$ cat config.mk
export PLATFORM = ihp-sg13g2
export DESIGN_NAME = theta_column_parity_flat
export DESIGN_NICKNAME = d
export VERILOG_FILES = /design/src/rtl/theta_column_parity_if.sv /design/src/rtl/theta_column_parity.sv /design/src/flat_wrapper.sv
export SDC_FILE = /design/constraint.sdc
export NUM_CORES = 2
export LEC_CHECK = 0
export ABC_CLOCK_PERIOD_IN_PS = 2200
export BUFFER_PORTS_ARGS = -buffer_cell sg13g2_buf_2
export CORE_UTILIZATION = 30
export DETAILED_ROUTE_END_ITERATION = 8
export PLACE_DENSITY_LB_ADDON = 0.2
export SYNTH_ARGS = -nofsm -noshare
export SYNTH_HDL_FRONTEND = slang
export SYNTH_SLANG_ARGS = --single-unit
$ cat constraint.sdc
create_clock -name clk -period 2.2 [get_ports clk]
set_clock_uncertainty 0.05 [all_clocks]
set_input_delay 0.22 -clock clk [delete_from_list [all_inputs] [get_ports clk]]
set_output_delay 0.22 -clock clk [all_outputs]
set_load 0.01 [all_outputs]
$ cat src/rtl/theta_column_parity_if.sv
// ---------------------------------------------------------------------------
// theta_column_parity_if
// Purpose : slice stream bundle between the file-reader path, the column-parity
//           mixing stage and the downstream swap stage.
// Signals : in_valid/in_ready/in_line    - upstream slice stream (N bits)
//           out_valid/out_ready/out_line - downstream mixed slice stream
// Handshake: a transfer happens on a rising clk edge where valid && ready are
//           both 1. A source may not retract valid or change its data while
//           valid=1 and ready=0. A sink may drive ready independently of valid.
// Modports: slave  - the mixing stage (consumes in_*, produces out_*)
//           master - the environment driving the stage
// ---------------------------------------------------------------------------
interface theta_column_parity_if #(
   parameter int N = 25
);
   logic         in_valid;
   logic         in_ready;
   logic [N-1:0] in_line;
   logic         out_valid;
   logic         out_ready;
   logic [N-1:0] out_line;

   modport slave (
      input  in_valid,
      input  in_line,
      input  out_ready,
      output in_ready,
      output out_valid,
      output out_line
   );

   modport master (
      output in_valid,
      output in_line,
      output out_ready,
      input  in_ready,
      input  out_valid,
      input  out_line
   );
endinterface

$ cat src/rtl/theta_column_parity.sv
// ---------------------------------------------------------------------------
// theta_column_parity
// Purpose : buffers one frame of LINES 5x5 slices (bit i at x=i%5, y=i/5),
//           then emits every slice z XORed with the column parity of slice z
//           (column x-1) and of slice z-1 with wrap-around (column x+1).
// Ports   : clk          - rising-edge clock
//           rst          - synchronous active-high reset, highest priority
//           bus          - slave view of theta_column_parity_if (in_*, out_*)
//           busy         - frame in progress
//           done         - one-cycle pulse after the last output handshake
//           o_dbg_state  - current FSM state (0 = LOAD, 1 = EMIT)
//           o_dbg_rd_idx - current emit index
// ---------------------------------------------------------------------------
module theta_column_parity #(
   parameter int N     = 25,
   parameter int LINES = 64,
   parameter int AW    = 6
) (
   input  logic                 clk,
   input  logic                 rst,
   theta_column_parity_if.slave bus,
   output logic                 busy,
   output logic                 done,
   output logic                 o_dbg_state,
   output logic [AW-1:0]        o_dbg_rd_idx
);

   typedef enum logic {
      S_LOAD = 1'b0,
      S_EMIT = 1'b1
   } state_t;

   state_t        r_state;
   state_t        w_next_state;
   logic [AW-1:0] r_wr_idx;
   logic [AW-1:0] r_rd_idx;
   logic [AW-1:0] w_wr_idx_nxt;
   logic [AW-1:0] w_rd_idx_nxt;
   logic          r_done;
   logic          w_done_nxt;
   logic          w_in_fire;
   logic          w_mem_we;

   // Frame storage; never reset, contents are only read after being written.
   logic [N-1:0]  r_mem [LINES];
   logic [4:0]    r_par [LINES];

   logic [4:0]    w_in_par;
   logic [4:0]    w_cur_par;
   logic [4:0]    w_prev_par;
   logic [N-1:0]  w_cur_slice;
   logic [N-1:0]  w_mix;
   logic [AW-1:0] w_prev_idx;

   // ------------------------------------------------------------------------
   // FSM: state register
   // ------------------------------------------------------------------------
   always_ff @(posedge clk) begin
      if (rst) begin
         r_state  <= S_LOAD;
         r_wr_idx <= '0;
         r_rd_idx <= '0;
         r_done   <= 1'b0;
      end else begin
         r_state  <= w_next_state;
         r_wr_idx <= w_wr_idx_nxt;
         r_rd_idx <= w_rd_idx_nxt;
         r_done   <= w_done_nxt;
      end
   end

   // ------------------------------------------------------------------------
   // FSM: next state and index updates. Indices are AW bits wide and LINES is
   // 2**AW, so the increments wrap to 0 at the end of a frame by themselves.
   // ------------------------------------------------------------------------
   always_comb begin
      w_next_state = r_state;
      w_wr_idx_nxt = r_wr_idx;
      w_rd_idx_nxt = r_rd_idx;
      w_done_nxt   = 1'b0;
      w_in_fire    = 1'b0;
      case (r_state)
         S_LOAD: begin
            w_in_fire = bus.in_valid;
            if (bus.in_valid) begin
               w_wr_idx_nxt = r_wr_idx + AW'(1);
               if (r_wr_idx == AW'(LINES - 1)) begin
                  w_next_state = S_EMIT;
               end
            end
         end
         S_EMIT: begin
            if (bus.out_ready) begin
               w_rd_idx_nxt = r_rd_idx + AW'(1);
               if (r_rd_idx == AW'(LINES - 1)) begin
                  w_next_state = S_LOAD;
                  w_done_nxt   = 1'b1;
               end
            end
         end
         default: begin
            w_next_state = S_LOAD;
         end
      endcase
   end

   // Reset wins over a coincident accept, so the buffer is not written then.
   assign w_mem_we = w_in_fire & ~rst;

   always_ff @(posedge clk) begin
      if (w_mem_we) begin
         r_mem[r_wr_idx] <= bus.in_line;
         r_par[r_wr_idx] <= w_in_par;
      end
   end

   // Column parity of the incoming slice: XOR of the five bits of column x.
   for (genvar x = 0; x < 5; x++) begin : gen_par
      assign w_in_par[x] = bus.in_line[x]      ^ bus.in_line[x + 5] ^
                           bus.in_line[x + 10] ^ bus.in_line[x + 15] ^
                           bus.in_line[x + 20];
   end

   // Emit path reads only registered state (buffer + rd index), so out_line
   // has no combinational dependency on in_* or out_ready.
   assign w_prev_idx  = r_rd_idx - AW'(1);
   assign w_cur_slice = r_mem[r_rd_idx];
   assign w_cur_par   = r_par[r_rd_idx];
   assign w_prev_par  = r_par[w_prev_idx];

   for (genvar i = 0; i < N; i++) begin : gen_mix
      localparam int X = i % 5;
      assign w_mix[i] = w_cur_slice[i] ^ w_cur_par[(X + 4) % 5] ^
                        w_prev_par[(X + 1) % 5];
   end

   // ------------------------------------------------------------------------
   // Outputs
   // ------------------------------------------------------------------------
   assign bus.in_ready  = (r_state == S_LOAD);
   assign bus.out_valid = (r_state == S_EMIT);
   assign bus.out_line  = (r_state == S_EMIT) ? w_mix : '0;

   // busy also covers the cycle of the first accept of a frame (wr index
   // still 0), including an accept that lands in the done cycle.
   assign busy         = (r_state == S_EMIT) | (r_wr_idx != '0) | w_in_fire;
   assign done         = r_done;
   assign o_dbg_state  = r_state;
   assign o_dbg_rd_idx = r_rd_idx;

endmodule

$ cat src/flat_wrapper.sv
// flat-port wrapper written by rule: the top's interface ports become plain ports
module theta_column_parity_flat 
#(
   parameter int N     = 25,
   parameter int LINES = 64,
   parameter int AW    = 6
)
  (clk, rst, busy, done, o_dbg_state, o_dbg_rd_idx, bus_in_valid, bus_in_line, bus_out_ready, bus_in_ready, bus_out_valid, bus_out_line);
  theta_column_parity_if #(.N(N)) bus_i ();
  input  logic clk;
  input  logic rst;
  output logic busy;
  output logic done;
  output logic o_dbg_state;
  output logic [AW-1:0] o_dbg_rd_idx;
  input wire logic [$bits(bus_i.in_valid)-1:0] bus_in_valid;
  input wire logic [$bits(bus_i.in_line)-1:0] bus_in_line;
  input wire logic [$bits(bus_i.out_ready)-1:0] bus_out_ready;
  output wire logic [$bits(bus_i.in_ready)-1:0] bus_in_ready;
  output wire logic [$bits(bus_i.out_valid)-1:0] bus_out_valid;
  output wire logic [$bits(bus_i.out_line)-1:0] bus_out_line;
  assign bus_i.in_valid = bus_in_valid;
  assign bus_i.in_line = bus_in_line;
  assign bus_i.out_ready = bus_out_ready;
  assign bus_in_ready = bus_i.in_ready;
  assign bus_out_valid = bus_i.out_valid;
  assign bus_out_line = bus_i.out_line;
  theta_column_parity #(.N(N), .LINES(LINES), .AW(AW)) u_core (.clk(clk), .rst(rst), .bus(bus_i), .busy(busy), .done(done), .o_dbg_state(o_dbg_state), .o_dbg_rd_idx(o_dbg_rd_idx));
endmodule
# After elaboration in Yosys (flattened, before gate mapping)
# Memories as Yosys holds them, arrays and structs flattened. A register that Yosys moved wholly into a read port is not among the register bits.
# Cells that the tools add are included.
word_totals:
  out_inout_bits: 36
  word_cells: 105
  in_bits: 29
  ff_bits: 14
  mem_count: 2
  ramBits: 1920
memory_table:
  columns: ["name", "words", "width", "read_ports", "rd_ports_with_merged_regs", "wr", "line", "text"]
  rows:
  - ["u_core.r_mem", 64, 25, 1, 1, 1, "theta_column_parity.sv:45", "logic [N-1:0] r_mem [LINES];"]
  - ["u_core.r_par", 64, 5, 2, 1, 1, "theta_column_parity.sv:46", "logic [4:0] r_par [LINES];"]
classes:
  n_addsub: 3
  muxes: 14
  bitwise_logic: 76
  reduce_logical: 4
  n_eq_ne: 2
ops:
  columns: ["op", "count"]
  rows:
  - ["$xor A1 B1 Y1", 70]
  - ["$mux W25", 1]
  - ["$mux W6", 4]
  - ["$add A6 B1 Y6 const B", 2]
  - ["$eq A6 B6 Y1 const B", 2]
  - ["$mux W1", 8]
  - ["$reduce_bool A6 Y1", 1]
  - ["$sub A6 B1 Y6 const B", 1]
  - ["$reduce_and A2 Y1", 2]
  - ["$not A1 Y1", 3]
  - ["$reduce_or A3 Y1", 1]
  - ["$or A1 B1 Y1", 2]
  - ["$pmux W1 S2", 1]
  - ["$and A1 B1 Y1", 1]

# Depth between registers and ports, before layout
logic_depth:
  word_depth: 4
  ltp_mapped: 13
  depth_no_buf: 8

# Worst setup path before layout
# No wires, ideal clock.
synth_timing:
  path_type: "register to output"
  from: "register u_core.r_rd_idx[1] (netlist: u_core.o_dbg_rd_idx[1])"
  to: "output bus_out_line[11]"
  arrival_time_ns: 1.605
  path_stages_with_launch: 11
  setup_slack_ns: 0.325
  n_path_buf: 3
  required_time_ns: 1.930
  path_cell_list: "dfrbpq_1 -> buf_4 -> buf_4 -> mux4_1 -> mux2_1 -> mux2_1 -> a21o_1 -> a221oi_1 -> xnor2_1 -> buf_8 -> mux2_1"
synth_via:
  elab_chain_len: 4
synth_lines:
  columns: ["element", "line", "text"]
  rows:
  - ["from (decl)", "theta_column_parity.sv:36", "logic [AW-1:0] r_rd_idx;"]
  - ["from (signal assigned)", "theta_column_parity.sv:67", "r_rd_idx <= w_rd_idx_nxt;"]
  - ["$sub A6 B1 Y6", "theta_column_parity.sv:126", "assign w_prev_idx = r_rd_idx - AW'(1);"]
  - ["$mem_v2 Z64 W5", null, null]
  - ["$xor A1 B1 Y1", "theta_column_parity.sv:133", "assign w_mix[i] = w_cur_slice[i] ^ w_cur_par[(X + 4) % 5] ^"]
  - ["$mux W25", "theta_column_parity.sv:142", "assign bus.out_line = (r_state == S_EMIT) ? w_mix : '0;"]
  - ["to (decl)", "flat_wrapper.sv:21", "output wire logic [$bits(bus_i.out_line)-1:0] bus_out_line;"]
# No other way between the ends.

==> metrics.csv <==
stage;metric;value;unit
synthesis;synth_compound_area_share;2.81;%
synthesis;yosysTopAreaCell;dfrbpq_1;
synthesis;synth_area_per_cell;27.2;um2
global_route;grt_max_degree;9;
die;die-area;618000;um2
critical_path;r2r_start;u_core.bus.out_valid;
synthesis;synth_comb_area_leader;multiplexers;
power_and_ir_drop;leakagePower;23.6;uW
status;violations;fanout limit, setup timing;
clock_tree;clock_path_buffers;4;
synthesis;netlist_area;169000;um2
synthesis;ys_types;34;
critical_path;crit_buf_inv;11;
hold_path;holdCritStartpoint;bus_in_line[3];
sta;setup_tns;-16970;ps
synthesis;yosys-top-cells-count;dfrbpq_1, mux2_1, mux4_1;
clock_tree;cts.clk_slew.worst_paths;20;ps
clock_tree;clk_latency;440;ps
placed_design;routabilityCongestion;0.494;
die;ios;65;
synthesis;synth_xor_area_share;0.471;%
route;dr.pass1.iters;4;
clock_tree;cts_buffers;316;
die;die_y;786;um
critical_path;crit_fanout;7;
synthesis;yosysSeqAreaShare;56.1;%
sta;relSlewSlack;74.9;%
synthesis;ys_ff_latch;1940;
clock_tree;root_buffer;buf_16;
sta;fanout_violations;1;
placed_design;dpl.hpwl;324;mm
die;core;562000;um2
synthesis;synth.area.top_cells;dfrbpq_1, mux2_1, mux4_1;
flow_run;max-cap-violations;0;
global_route;track_usage;8.63;%
clock_tree;cts_sinks;1940;
synthesis;synth-main-ff-cell;dfrbpq_1;
die;rows;198;
status;outcome;finished, violations left;
route;drt-metal2-wl;206;mm
synthesis;synthCells;6227;
sta;setup_viol;25;
die;taps;0;
route;wl_metal3;214;mm
synthesis;synth_top_area_share;56.1;%
power_and_ir_drop;ir_worst_vdd;14.8;mV
route;wirelength;427;mm
synthesis;yosys.area_share.simple;2.69;%
route;via_count;57200;
global_route;grt_pass1_wl;589;mm
critical_path;critPathMaxStageDelay;250;ps
route;route.metal4.wl;6.29;mm
critical_path;path_cells;buf_16, buf_1, buf_8, buf_8, buf_8, buf_16, buf_16, buf_16, mux4_1, mux4_1, a22oi_1, buf_2, nand2_2, buf_8, xnor2_1, nand3b_1, a21oi_2, buf_2;
layout;post-route-util;37.1;%
sta;fin_crit;2980;ps
power_and_ir_drop;powerDensity;412;nW/um2
clock_tree;cts_tree;built;
die;die_w;786;um
route;via_per_inst;6.24;
route;drtAntennaViolNets;0;
critical_path;slowest_stage;dfrbpq_2;
critical_path;worstPathRequired;1930;ps
die;initial_utilization;30.1;%
sta;setup_slack;-780;ps
clock_tree;htree_levels;6;
synthesis;yosysMostFrequentCell;dfrbpq_1;
synthesis;muxShareOfSynthArea;33.0;%
layout;areaGrowthSynthToFinish;23.2;%
layout;drive_above_1_share;12.6;%
sta;fin_crit_sh;135;%
critical_path;crit_path_end_kind;output pin;
sta;fmax;0.336;GHz
critical_path;crit_family;buffers and inverters;
sta;max_slew.worst_pin.slew;630;ps
sta;slew_violations;0;
route;first_iter_violations;2525;
hold_path;hold_path_class;in2reg;
global_route;grt-ovfl-total;0;
route;drc;0;
critical_path;worst-setup-path-type;reg2out;
synthesis;yosysWarnings;1;
layout;fin_nets;9191;
sta;final-hold-violation-count;0;
global_route;grt_pass1_vias;62600;
global_route;antenna_found_initial;10;
critical_path;start_kind;register;
route;wl_per_cell;46.5;um
placed_design;io_buffer_count;64;
sta;rsz0062_at_grt;true;
critical_path;worstPathArrival;2710;ps
[final cells by class]
| type | count | area (um2) |
|---|---|---|
| Inverter | 15 | 81.6 |
| Fill cell | 33400 | 353000 |
| Antenna cell | 2 | 10.9 |
| Clock inverter | 1 | 10.9 |
| Timing Repair Buffer | 1448 | 18300 |
| Tie cell | 1940 | 14100 |
| Multi-Input combinational cell | 3501 | 66200 |
| Clock buffer | 329 | 14900 |
| Sequential cell | 1940 | 95000 |
[power by group]
| group | total (uW) | switching [uW] | internal [uW] |
|---|---|---|---|
| Combinational | 3670 | 2140 | 1540 |
| Clock | 33200 | 11500 | 21800 |
| Sequential | 49100 | 301 | 48800 |
| Total | 86000 | 13900 | 72100 |
[metal layers]
| metal | track usage [%] | share of wire (%) |
|---|---|---|
| Metal2 | 18.6 | 48 |
| Metal3 | 15.9 | 50 |
| Metal4 | 0.121 | 1.5 |
| Metal5 | 0.0422 | 0.18 |
[state kept, by name, summed over array words and instances, names as in the netlist, named ones only]
name	flops
u_core.o_dbg_rd_idx	6
u_core.r_wr_idx	6
u_core.r_par	320
u_core.done	1
u_core.bus.out_valid	1
u_core.r_mem	1600
[path summary, 6_finish.rpt]
check	endpoint	slack, ps	cells past startpoint
worst max-delay path	bus_out_line[12]	-780	18
worst max register to register	u_core.r_mem[50][18]	230	8
worst min-delay path	u_core.r_mem[34][3]	160	2
worst min register to register	u_core.r_par[20][1]	250	2
[placed cells by master, fill, tap and decap left out, drive strengths merged]
cell type | Yosys | final
tiehi | 1 | 1940
dfrbpq | 1940 | 1940
buf | 770 | 1758
mux2 | 1757 | 1757
mux4 | 632 | 632
nand2 | 342 | 342
o21ai | 305 | 305
nor2 | 86 | 86
a22oi | 62 | 62
a21oi | 52 | 52
and2 | 46 | 46
xnor2 | 43 | 43
a221oi | 37 | 37
a21o | 24 | 24
nor2b | 22 | 22
nand3 | 20 | 20
dlygate4sd3 | 0 | 19
inv | 15 | 16
nand2b | 15 | 15
nor3 | 13 | 13
xor2 | 12 | 12
and3 | 9 | 9
nand3b | 9 | 9
or2 | 8 | 8
nor4 | 3 | 3
antennanp | 0 | 2
or3 | 2 | 2
or4 | 1 | 1
nand4 | 1 | 1
[timing repair]
item                       CTS  global route
gates resized for setup    119            27
setup endpoints to repair   33           117
pin swaps                   22            22
hold buffers                19             0
hold endpoints to repair    63             0
setup buffers               34             4
[through the flow]
step	hold WS, ps	area, um2	setup slack, ps	std cells	power (uW)
after detailed placement	239	192000	-1130	8789	53000
after global routing	46.3	209000	-1220	9174	87800
after CTS	22.5	208000	-1120	9170	86100
after global placement	236	192000	-826	8784	53000
after floorplan	220	183000	325	8166	51400
final	163	209000	-780	9176	86000
[logic make-up after synthesis]
family / after synthesis
xor gates and xnor gates: 55
DFF: 1940
buffers and inverters: 785
and+or+nand+nor: 577
muxes: 2389
AOI/OAI and AO/OA: 480
other: 1
(Power assumes the default switching activity.)
